==> config.mk <==
export PLATFORM = asap7
export DESIGN_NAME = mem_wb_stage_flat
export DESIGN_NICKNAME = d
export VERILOG_FILES = /design/src/rtl/mem_wb_if.sv /design/src/rtl/mem_wb_stage.sv /design/src/flat_wrapper.sv
export SDC_FILE = /design/constraint.sdc
export NUM_CORES = 1
export LEC_CHECK = 0
export BUFFER_PORTS_ARGS = -buffer_cell BUFx2_ASAP7_75t_R
export CAP_MARGIN = 10
export CORE_UTILIZATION = 50
export CORNER = BC
export DETAILED_ROUTE_END_ITERATION = 12
export MAX_ROUTING_LAYER = M5
export PLACE_DENSITY = 0.88
export SLEW_MARGIN = 5
export SYNTH_ARGS = -nofsm -noshare
export SYNTH_HDL_FRONTEND = slang
export SYNTH_SLANG_ARGS = --single-unit
==> constraint.sdc <==
# times in ps, capacitances in fF
create_clock -name i_clk -period 230 [get_ports i_clk]
set_input_delay 34.5 -clock i_clk [delete_from_list [all_inputs] [get_ports i_clk]]
set_output_delay 34.5 -clock i_clk [all_outputs]
set_load 1 [all_outputs]
==> src/rtl/mem_wb_if.sv <==
// MEM/WB stage bus: MEM-stage results and control in, register-file write port and halt status out.
interface mem_wb_if #(
  parameter int DW = 16,
  parameter int RW = 4
);
  logic          stall;
  logic          flush;
  logic          in_valid;
  logic          in_reg_write;
  logic [RW-1:0] in_dst_reg;
  logic [2:0]    in_wb_sel;
  logic [DW-1:0] in_alu_result;
  logic [DW-1:0] in_mem_data;
  logic [DW-1:0] in_pc_plus2;
  logic [7:0]    in_imm8;
  logic [DW-1:0] in_old_rd;
  logic          in_halt;
  logic          wb_valid;
  logic          wb_write_en;
  logic [RW-1:0] wb_reg_id;
  logic [DW-1:0] wb_data;
  logic          halted;

  modport master (
    output stall, flush, in_valid, in_reg_write, in_dst_reg, in_wb_sel,
           in_alu_result, in_mem_data, in_pc_plus2, in_imm8, in_old_rd, in_halt,
    input  wb_valid, wb_write_en, wb_reg_id, wb_data, halted
  );

  modport slave (
    input  stall, flush, in_valid, in_reg_write, in_dst_reg, in_wb_sel,
           in_alu_result, in_mem_data, in_pc_plus2, in_imm8, in_old_rd, in_halt,
    output wb_valid, wb_write_en, wb_reg_id, wb_data, halted
  );
endinterface

==> src/rtl/mem_wb_stage.sv <==
// MEM/WB pipeline stage: selects/merges writeback data, qualifies the register-file write, retires HLT.
//   state     | meaning
//   ST_RUN    | normal operation, valid instructions load and may write
//   ST_HALTED | HLT has retired, every further load becomes a bubble
module mem_wb_stage #(
  parameter int DW = 16,
  parameter int RW = 4
) (
  input  logic     i_clk,
  input  logic     i_rst,
  mem_wb_if.slave  bus
);

  typedef enum logic {
    ST_RUN    = 1'b0,
    ST_HALTED = 1'b1
  } state_t;

  state_t        r_state;
  state_t        w_state_nxt;
  logic          w_halted;
  logic          w_run;

  logic          r_valid;
  logic          r_write_en;
  logic [RW-1:0] r_reg_id;
  logic [DW-1:0] r_data;

  logic          w_sel_legal;
  logic [DW-1:0] w_sel_data;
  logic          w_load_valid;
  logic          w_write_en;

  always_ff @(posedge i_clk) begin
    if (i_rst) r_state <= ST_RUN;
    else       r_state <= w_state_nxt;
  end

  always_comb begin
    w_state_nxt = r_state;
    case (r_state)
      ST_RUN:
        if (!bus.flush && !bus.stall && bus.in_valid && bus.in_halt)
          w_state_nxt = ST_HALTED;
      ST_HALTED: w_state_nxt = ST_HALTED;
      default:   w_state_nxt = ST_RUN;
    endcase
  end

  always_comb begin
    w_halted = 1'b0;
    w_run    = 1'b0;
    case (r_state)
      ST_RUN:    w_run    = 1'b1;
      ST_HALTED: w_halted = 1'b1;
      default:   w_run    = 1'b1;
    endcase
  end

  // LLB/LHB merge the immediate into the current destination value supplied upstream.
  always_comb begin
    w_sel_legal = 1'b1;
    w_sel_data  = '0;
    case (bus.in_wb_sel)
      3'd0: w_sel_data = bus.in_alu_result;
      3'd1: w_sel_data = bus.in_mem_data;
      3'd2: w_sel_data = bus.in_pc_plus2;
      3'd3: w_sel_data = {bus.in_old_rd[DW-1:8], bus.in_imm8};
      3'd4: w_sel_data = {bus.in_imm8, bus.in_old_rd[7:0]};
      default: begin
        w_sel_legal = 1'b0;
        w_sel_data  = '0;
      end
    endcase
  end

  // HLT occupies the stage as a valid instruction but never writes; R0 is never written.
  assign w_load_valid = bus.in_valid & w_run;
  assign w_write_en   = w_load_valid & bus.in_reg_write & (bus.in_dst_reg != '0)
                      & w_sel_legal & ~bus.in_halt;

  always_ff @(posedge i_clk) begin
    if (i_rst || bus.flush) begin
      r_valid    <= 1'b0;
      r_write_en <= 1'b0;
      r_reg_id   <= '0;
      r_data     <= '0;
    end else if (!bus.stall) begin
      r_valid    <= w_load_valid;
      r_write_en <= w_write_en;
      r_reg_id   <= w_load_valid ? bus.in_dst_reg : '0;
      r_data     <= w_load_valid ? w_sel_data : '0;
    end
  end

  assign bus.wb_valid    = r_valid;
  assign bus.wb_write_en = r_write_en;
  assign bus.wb_reg_id   = r_reg_id;
  assign bus.wb_data     = r_data;
  assign bus.halted      = w_halted;

endmodule
==> src/flat_wrapper.sv <==
// flat-port wrapper written by rule: the top's interface ports become plain ports
module mem_wb_stage_flat 
#(
  parameter int DW = 16,
  parameter int RW = 4
)
  (i_clk, i_rst, bus_stall, bus_flush, bus_in_valid, bus_in_reg_write, bus_in_dst_reg, bus_in_wb_sel, bus_in_alu_result, bus_in_mem_data, bus_in_pc_plus2, bus_in_imm8, bus_in_old_rd, bus_in_halt, bus_wb_valid, bus_wb_write_en, bus_wb_reg_id, bus_wb_data, bus_halted);
  mem_wb_if #(.DW(DW), .RW(RW)) bus_i ();
  input  logic i_clk;
  input  logic i_rst;
  input wire logic [$bits(bus_i.stall)-1:0] bus_stall;
  input wire logic [$bits(bus_i.flush)-1:0] bus_flush;
  input wire logic [$bits(bus_i.in_valid)-1:0] bus_in_valid;
  input wire logic [$bits(bus_i.in_reg_write)-1:0] bus_in_reg_write;
  input wire logic [$bits(bus_i.in_dst_reg)-1:0] bus_in_dst_reg;
  input wire logic [$bits(bus_i.in_wb_sel)-1:0] bus_in_wb_sel;
  input wire logic [$bits(bus_i.in_alu_result)-1:0] bus_in_alu_result;
  input wire logic [$bits(bus_i.in_mem_data)-1:0] bus_in_mem_data;
  input wire logic [$bits(bus_i.in_pc_plus2)-1:0] bus_in_pc_plus2;
  input wire logic [$bits(bus_i.in_imm8)-1:0] bus_in_imm8;
  input wire logic [$bits(bus_i.in_old_rd)-1:0] bus_in_old_rd;
  input wire logic [$bits(bus_i.in_halt)-1:0] bus_in_halt;
  output wire logic [$bits(bus_i.wb_valid)-1:0] bus_wb_valid;
  output wire logic [$bits(bus_i.wb_write_en)-1:0] bus_wb_write_en;
  output wire logic [$bits(bus_i.wb_reg_id)-1:0] bus_wb_reg_id;
  output wire logic [$bits(bus_i.wb_data)-1:0] bus_wb_data;
  output wire logic [$bits(bus_i.halted)-1:0] bus_halted;
  assign bus_i.stall = bus_stall;
  assign bus_i.flush = bus_flush;
  assign bus_i.in_valid = bus_in_valid;
  assign bus_i.in_reg_write = bus_in_reg_write;
  assign bus_i.in_dst_reg = bus_in_dst_reg;
  assign bus_i.in_wb_sel = bus_in_wb_sel;
  assign bus_i.in_alu_result = bus_in_alu_result;
  assign bus_i.in_mem_data = bus_in_mem_data;
  assign bus_i.in_pc_plus2 = bus_in_pc_plus2;
  assign bus_i.in_imm8 = bus_in_imm8;
  assign bus_i.in_old_rd = bus_in_old_rd;
  assign bus_i.in_halt = bus_in_halt;
  assign bus_wb_valid = bus_i.wb_valid;
  assign bus_wb_write_en = bus_i.wb_write_en;
  assign bus_wb_reg_id = bus_i.wb_reg_id;
  assign bus_wb_data = bus_i.wb_data;
  assign bus_halted = bus_i.halted;
  mem_wb_stage #(.DW(DW), .RW(RW)) u_core (.i_clk(i_clk), .i_rst(i_rst), .bus(bus_i));
endmodule
==> results of run 1 <==
state kept, by name (all words and copies together), names as in the netlist:
| signal | cells |
|---|---|
| u_core.bus.wb_reg_id | 4 |
| u_core.bus.wb_data | 16 |
| u_core.bus.wb_write_en | 1 |
| u_core.r_state | 1 |
| u_core.bus.wb_valid | 1 |
where the power goes:
group          total, uW  switching, uW  internal, uW  leakage, uW
combinational        112           47.1          65.2       0.0168
sequential           154          0.873           153      0.00379
clock               70.1           46.8          23.4     0.000174
total                337           94.7           242       0.0207
Yosys cell counts, types with 3 or more instances:
cell type / instances / area share (%)
AO21x1: 42 / 15
INVx1: 27 / 4.8
AND2x2: 26 / 9.2
AO32x1: 25 / 12
DFFHQNx1: 23 / 27
OA211x2: 16 / 7.6
BUFx2: 10 / 3.0
AND3x1: 9 / 3.2
AO221x1: 8 / 4.7
AND2x4: 6 / 3.5
BUFx6f: 5 / 3.0
AO22x1: 4 / 2.1
NOR2x1: 3 / 1.1
metal layers:
layer | part of all wire, % | global-route usage (%) | vias to the layer above
M7 | 0 | - | -
M6 | 0 | - | 0
M5 | 8.8 | 5.89 | 0
M4 | 12 | 3.28 | 64
M3 | 44 | 18.8 | 195
M2 | 35 | 21.9 | 1240
M1 | - | - | 984
cell type report:
type | count | share of cell area (%)
multi-input cells | 144 | 45.6
repair buffers | 110 | 24.5
flip-flops and latches | 23 | 20.4
well taps | 50 | 4.44
inverters | 29 | 4.13
clock buffers | 4 | 0.888
worst max-delay path, stage by stage (launching register included):
cell and delay [ps]:
DFFHQNx1 48, AND3x1 63, AO32x1 31, AND2x2 15
metrics by stage:
step	hold WS, ps	instances	instance area (um2)
floorplan	29.2	213	24.7
global placement	38.9	356	32.5
detailed placement	39.3	356	32.5
CTS	2.28	360	32.8
global route	2.26	360	32.8
finish	2.56	360	32.8
layout by cell type (no fill, tap or decap), types with 3 or more instances in the layout:
master    instances
AND2x2           26
AND2x4            6
AND3x1            9
AO21x1           42
AO221x1           8
AO22x1            4
AO32x1           25
BUFx2           112
DFFHQNx1         23
INVx1            27
NOR2x1            3
OA211x2          16
kinds of logic after synthesis:
group,Yosys count,synth area share (%)
DFF,23,27.2
buffers and inverters,46,12.1
and+or+nand+nor,48,19.1
AOI/OAI and AO/OA,96,41.6
final timing paths:
kind / slack (ps) / cells past startpoint / from / end
setup / recovery: 66 / 3 / u_core.r_state / u_core.bus.wb_write_en
hold / removal: 3 / 2 / i_rst / u_core.r_state
setup reg to reg: 66 / 3 / u_core.r_state / u_core.bus.wb_write_en
hold reg to reg: 40 / 1 / u_core.r_state / u_core.r_state
==> results.ini, run 1 <==
[detailed_routing]
wl_m3_um = 294
wl_um = 673
drc = 0
vias = 2483
wl_per_cell_um = 1.87
drt_iter0_drc = 78
routed-wl-m4_um = 83
drt_pre_antenna_iters = 4
wl_m2_um = 235
ant_nets = 0
vias_per_cell = 6.90

[power]
pwr_density_cell_nw_per_um2 = 10300
total_power_uw = 337
irDropWorstVdd_mv = 2.69
p_leak_uw = 0.0207

[global_route]
track_usage_pct = 13.2
grt_pass1_vias = 2384
grt.overflow.total = 0
grt_pass1_wl_mm = 1.04
grt_max_degree = 40

[run_status]
status = finished, final reports clean

[critical_path]
critPathRequiredTime_ps = 261
end_kind = flip-flop
crit_arrival_ps = 194
critPathLaunchType = flip-flop
crit_fanout = 22
critPathKind = reg -> reg

[sta]
setup_ws_ps = 66.4
max_slew_margin_pct = 65.8
slew_viol_final = 0
finClkSkew_ps = 2.02
period_minus_slack_ps = 164
max_freq_ghz = 6.11
finalCritPeriodShare_pct = 71.1
finalSetupTns_ps = 0
worst_pin_slew_ps = 109
hold_violations = 0
setup_viol = 0
rsz0062_at_grt = false

[synthesis]
synth_seq_area_share_pct = 27.2
synth_cells = 213
async_reset_ff_share_pct = 0
ys.flop_type = DFFHQNx1
netlist_area_um2 = 24.7
ys_ff_latch = 23
synth_warnings = 1
ys_types = 19
avgSynthCellArea_um2 = 0.116
synth_nets = 299

[placement]
io_buffers = 108
place_congestion = 0.558
dp_hpwl_um = 526
preCtsSetupSlack_ps = 40.8

[floorplanning]
die_area_um2 = 81.4
start_util_pct = 52.5
ios = 109
die_h_um = 9.02
row_count = 25
core-area_um2 = 47.0
die_x_um = 9.02

[final_layout]
area_growth_pct = 33.1
multi_input_area_um2 = 15.0
fillers = 284
drive_above_1_share_pct = 53.2
antennaDiodeCount = 0
nets = 397
seq_area_um2 = 6.71
final_util_pct = 69.8

[clocking]
path_clk_slew_ps = 29
postCtsHoldBufs = 0
h-tree-depth = 1
cts_setup_buffers = 0
cts_root_buffer = BUFx2
cts_resized = 0
clock_latency_ps = 35
clock_path_buffers = 2
numClockSinks = 23
cts_buffers = 3
cts_tree = built

[flow_run]
max-cap-violations = 0

[hold_path]
worstHoldPathType = in -> reg

Note: power is estimated with default switching activity, not from simulation.
==> run 2, diff against run 1 <==
Settings changed: ABC_AREA set to 1, PLACE_DENSITY 0.88 to 0.83.
Clock period 230 ps to 170 ps, I/O delays scaled along.
==> run 2 against run 1 <==
Against the previous run:
- register-to-register slack worse by 37 ps
- sequential share of layout area is 4.2 points lower
- first-iteration DRC count fell by 37%
- cell count is 16% higher
- area after synthesis up 28%
- largest power group unchanged
==> results.ini, run 2 <==
[detailed_routing]
wl_m3_um = 314  ; +6.8%
wl_m2_um = 255  ; +8.5%
vias = 2539  ; +2.3%
wl_per_cell_um = 1.66  ; -11%
vias_per_cell = 6.07  ; -12%
drt_iter0_drc = 49  ; -37%
wl_um = 693  ; +3.0%
drc = 0  ; unchanged
ant_nets = 0  ; unchanged
routed-wl-m4_um = 70  ; -16%
drt_pre_antenna_iters = 4  ; unchanged

[synthesis]
synth_cells = 250  ; +17%
async_reset_ff_share_pct = 0  ; unchanged
synth_seq_area_share_pct = 21.2  ; -6.0 points
ys_ff_latch = 23  ; unchanged
netlist_area_um2 = 31.7  ; +28%
ys_top_cells_by_count = NAND3x1 (65), INVx1 (56), DFFHQNx1 (23), NAND2x1 (18), AOI21x1 (17)
synth_largest_area_cell = NAND3x1
ys_types = 23  ; +4
synth_nets = 336  ; +12%
avgSynthCellArea_um2 = 0.127  ; +9.5%
synth_top_area_share_pct = 32.9  ; +5.7 points
synth_warnings = 1  ; unchanged
ys.flop_type = DFFHQNx1
yosysMostFrequentCell = NAND3x1
synthTopCellsByArea = NAND3x1 (33%), DFFHQNx1 (21%), INVx1 (7.7%)

[sta]
period_minus_slack_ps = 140  ; -23.3 ps
finalCritPeriodShare_pct = 82.5  ; +11 points
setup_viol = 0  ; unchanged
max_freq_ghz = 7.13  ; +17%
hold_violations = 0  ; unchanged
worst_pin_slew_ps = 61.0  ; -48.3 ps
finClkSkew_ps = 1.87  ; -0.149 ps
finalSetupTns_ps = 0  ; unchanged
max_slew_margin_pct = 80.9  ; +15 points
rsz0062_at_grt = false
slew_viol_final = 0  ; unchanged

[power]
irDropWorstVdd_mv = 3.01  ; +12%
pwr_density_cell_nw_per_um2 = 12500  ; +22%
p_leak_uw = 0.0241  ; +16%

[final_layout]
final_cell_mix = BUFx2 (111), NAND3x1 (65), INVx1 (56)
area_growth_pct = 30.2
nets = 447  ; +13%
final_util_pct = 66.8  ; -3.0 points
final_common_cell = BUFx2
largest_reg_flops = 16  ; unchanged
antennaDiodeCount = 0  ; unchanged
drive_above_1_share_pct = 37.2  ; -16 points

[clocking]
h-tree-depth = 1  ; unchanged
cts_tree = built
postCtsHoldBufs = 0  ; unchanged
cts_root_buffer = BUFx2
path_clk_slew_ps = 30  ; +2 ps
cts_setup_buffers = 0  ; unchanged
clock_path_buffers = 2  ; unchanged
numClockSinks = 23  ; unchanged
clock_latency_ps = 36  ; about the same
cts_buffers = 3  ; unchanged
cts_resized = 0  ; unchanged

[critical_path]
critPathKind = reg -> reg
slowest_delay_ps = 43  ; -20 ps
critPathLaunchType = flip-flop
crit_buf_inv = 1  ; +1
crit_arrival_ps = 166  ; -28 ps
critPathRequiredTime_ps = 196  ; -65 ps
path_delay_family = flip-flops
worstPathCellList = AND3x1 -> BUFx3 -> OAI21x1 -> AOI21x1
crit_fanout = 8  ; -64%
end_kind = flip-flop
crit_slowest_cell = DFFHQNx1

[floorplanning]
die_x_um = 9.96  ; +10%
die_h_um = 9.96  ; +10%
ios = 109  ; unchanged
row_count = 29  ; +16%
core-area_um2 = 61.7  ; +31%
die_area_um2 = 99.2  ; +22%
start_util_pct = 51.3  ; -1.1 points

[global_route]
grt_pass1_wl_mm = 1.13  ; +9.0%
grt_pass1_vias = 2501  ; +4.9%
track_usage_pct = 11.4  ; -1.8 points
grt.overflow.total = 0  ; unchanged
grt_max_degree = 23  ; -43%

[run_status]
status = finished, final reports clean

[placement]
dp_hpwl_um = 608  ; +15%
io_buffers = 108  ; unchanged
place_congestion = 0.554  ; -0.84%

[hold_path]
worstHoldPathType = in -> reg

[flow_run]
max-cap-violations = 0  ; unchanged

[run 2: cell count changes in the layout (fill, tap and decap cells not counted), moves of 18 or more]
cell     previous run  this run
AO32x1             25         0
NAND3x1             0        65
AO21x1             42         2
INVx1              27        56
NAND2x1             0        18
AND2x2             26         0
[run 2: routing by layer]
layer  vias to the layer above  track usage, %  part of all wire [%]
M7                           -               -                     0
M2                        1279            19.1                    37
M3                         154            16.5                    45
M5                           0            4.46                   7.6
M6                           0               -                     0
M1                        1049               -                     -
M4                          57            3.04                    10
[run 2: power breakdown]
group          leakage [uW]  internal, uW  total, uW  switching, uW
combinational        0.0199          72.6        180            107
sequential          0.00379           208        209           1.09
clock              0.000359          64.1        129           64.8
total                0.0241           345        518            173
[run 2: cell type report]
type	count	area (um2)
fillers	347	20.5
flip-flops and latches	23	6.71
clock buffers	4	0.452
multi-input cells	155	20.8
inverters	59	2.64
repair buffers	119	8.95
well taps	58	1.69
[run 2: path summary, 6_finish.rpt]
path | startpoint | slack, ps | cells after the start | endpoint
worst max register to register | u_core.r_state | 30 | 4 | u_core.bus.wb_data[11]
worst max-delay path | u_core.r_state | 30 | 4 | u_core.bus.wb_data[11]
worst min register to register | u_core.bus.wb_data[5] | 47 | 3 | u_core.bus.wb_data[5]
worst min-delay path | bus_in_dst_reg[0] | 9 | 3 | u_core.bus.wb_reg_id[0]
[run 2: through the flow]
step	setup slack (ps)	hold slack [ps]	area, um2	power, uW	std cells
global placement	9.52	45.1	40.8	396	414
CTS	30.7	8.49	41.3	520	418
global route	23.2	7.62	41.3	531	418
floorplan	25.0	37.4	31.7	334	250
detailed placement	6.78	45.4	40.8	397	414
finish	29.7	9.34	41.3	518	418
[run 2: logic make-up after synthesis]
group                  Yosys count  share of synthesized area (%)
AND/OR/NAND/NOR                 99                           43.7
buffers and inverters           72                           13.2
AO/OA/AOI/OAI                   56                           22.0
flip-flops                      23                           21.2
[run 2: worst min-delay path, stage by stage]
cell and delay (ps):
BUFx2 11, AO22x1 13, AND3x1 11
==> run 3, diff against run 2 <==
Settings changed: ABC_AREA 1 to 0, CORE_UTILIZATION 50 to 42, PLACE_DENSITY 0.83 to 0.79.
Clock period 170 ps to 125 ps, I/O delays scaled along.
==> run 3 against run 2 <==
Against the previous run:
- the run now ends with negative setup slack unresolved
- die area shrank 5.9%
- clock power grew 40%
- power grew 36%
- clock skew grew 0.079 ps
- non-clock buffer count grew 19
- routed wire length grew 3.3%
- worst hold slack lost 5.0 ps
- utilization shrank 3.4 points
- cell area shrank 12%
- sequential share of layout area grew 2.1 points
- critical endpoint is now bus_halted
==> results.ini, run 3 (synthesized netlist as in run 1, its figures left out) <==
[run_status]
status = finished with violations
failed_checks = negative setup slack

[clocking]
path_clk_slew_ps = 30  ; about the same
h-tree-depth = 1  ; unchanged
clock_latency_ps = 36  ; about the same
numClockSinks = 23  ; unchanged
cts_root_buffer = BUFx2
cts_tree = built
cts_buffers = 3  ; unchanged
clock_path_buffers = 2  ; unchanged

[global_route]
grt_pass1_vias = 2560  ; +2.4%
grt_max_degree = 40  ; +74%
grt_pass1_wl_mm = 1.12  ; -0.62%
grt.overflow.total = 0  ; unchanged
track_usage_pct = 12.5  ; +1.0 points

[floorplanning]
ios = 109  ; unchanged
start_util_pct = 42.9  ; -8.5 points
core-area_um2 = 57.6  ; -6.8%
die_h_um = 9.66  ; -3.0%
die_x_um = 9.66  ; -3.0%
die_area_um2 = 93.4  ; -5.9%
row_count = 28  ; -3.4%

[detailed_routing]
routed-wl-m4_um = 102  ; +46%
wl_um = 716  ; +3.3%
vias = 2598  ; +2.3%
ant_nets = 0  ; unchanged
vias_per_cell = 6.59  ; +8.6%
drt_pre_antenna_iters = 4  ; unchanged
wl_per_cell_um = 1.82  ; +9.6%
drc = 0  ; unchanged
drt_iter0_drc = 87  ; +78%
wl_m2_um = 241  ; -5.5%
wl_m3_um = 313  ; -0.32%

[final_layout]
drive_above_1_share_pct = 58.3  ; +21 points
final_cell_mix = BUFx2 (110), AO21x1 (42), AND2x2 (26)
area_growth_pct = 47.9
nets = 425  ; -4.9%
largest_reg_flops = 16  ; unchanged
final_util_pct = 63.4  ; -3.4 points
final_common_cell = BUFx2
antennaDiodeCount = 0  ; unchanged

[power]
p_leak_uw = 0.0242  ; +0.31%
p_comb_share_pct = 34.0  ; -0.7 points
p_switching_uw = 189  ; +9.3%
p_clk_share_pct = 25.6  ; +0.7 points
swShare_pct = 26.9  ; -6.5 points
p_seq_share_pct = 40.4  ; about the same
pwr_density_cell_nw_per_um2 = 19300  ; +53%
irDropWorstVdd_mv = 5.58  ; +86%
p_int_uw = 513  ; +49%

[flow_run]
max-cap-violations = 0  ; unchanged

[sta]
finClkSkew_ps = 1.95  ; +0.0789 ps
setup_ws_ps = -6.92  ; -36.6 ps
period_minus_slack_ps = 132
hold_violations = 0  ; unchanged
max_freq_ghz = 7.58
rsz0062_at_grt = true
setup_viol = 1  ; +1
max_slew_margin_pct = 86.9  ; +6.0 points
finalCritPeriodShare_pct = 106
worst_pin_slew_ps = 41.8  ; -19.2 ps
slew_viol_final = 0  ; unchanged

[placement]
preCtsSetupSlack_ps = -18.0  ; -24.8 ps
io_buffers = 108  ; unchanged
dp_hpwl_um = 558  ; -8.1%
place_congestion = 0.588  ; +6.2%

[critical_path]
end_kind = output pin
critPathLaunchType = flip-flop
crit_fanout = 2  ; -6
crit_arrival_ps = 113  ; -53 ps
critPathKind = reg -> out
critPathRequiredTime_ps = 106  ; -90 ps

[hold_path]
worstHoldPathType = in -> reg

## run 3: cell count changes in the layout (fill, tap and decap cells not counted), sizes merged, moves of 3 or more
cell	previous run	this run
NAND2	22	0
AO21	2	42
AO221	0	8
INV	59	29
AOI21	17	1
OA211	0	16
BUF	123	142
OAI21	16	0
OAI22	16	0
NAND3	65	0
AO32	0	25
AND3	7	10
AND2	0	32
## run 3: per-layer routing
metal / vias up / part of all wire [%] / GRT usage (%)
M3: 221 / 44 / 18.4
M7: - / 0 / -
M5: 0 / 8.1 / 4.78
M6: 0 / 0 / -
M2: 1275 / 34 / 19.8
M1: 1040 / - / -
M4: 62 / 14 / 3.99
## run 3: cell type report
class | count | area (um2)
Tap cell | 56 | 1.63
Sequential cell | 23 | 6.71
Timing Repair Buffer | 138 | 11.2
Multi-Input combinational cell | 144 | 15.1
Inverter | 29 | 1.46
Fill cell | 339 | 21.1
Clock buffer | 4 | 0.452
## run 3: final timing paths
path,from,end,slack (ps),cells past startpoint
max,u_core.r_state,bus_halted,-7,3
min,bus_in_dst_reg[1],u_core.bus.wb_reg_id[1],4,3
max reg2reg,u_core.r_state,u_core.bus.wb_data[11],0.8,3
min reg2reg,u_core.bus.wb_write_en,u_core.bus.wb_write_en,56,3
## run 3: metrics by stage
stage	power (uW)	TNS, ps	instance area (um2)	cells	hold slack (ps)
6_report	703	-6.92	36.5	394	4.35
5_1_grt	719	-27.9	36.5	394	3.42
4_1_cts	699	-7.62	35.8	387	3.75
3_5_place_dp	528	-260	35.0	379	27.7
3_3_place_gp	527	-253	35.0	379	27.7
2_1_floorplan	437	-66.5	25.1	213	13.5
## run 3: worst max-delay path: stages (launching register included)
cell and delay (ps):
DFFHQNx1 44, BUFx3 16, INVx2 4, BUFx3 12
## run 3: timing repair
item                                   CTS  global route
pin swaps                                0             4
hold buffers                             3             0
setup endpoints to repair                1            23
setup buffers                            1             7
endpoints found under the hold margin    1             0
resized for setup                        2             5
## run 3: power groups by stage
stage               Sequential [uW]  Combinational (uW)  Clock (uW)
floorplan                       295                 143           0
global placement                295                 232           0
detailed placement              295                 233           0
CTS                             284                 236         179
global route                    284                 248         187
finish                          284                 239         180
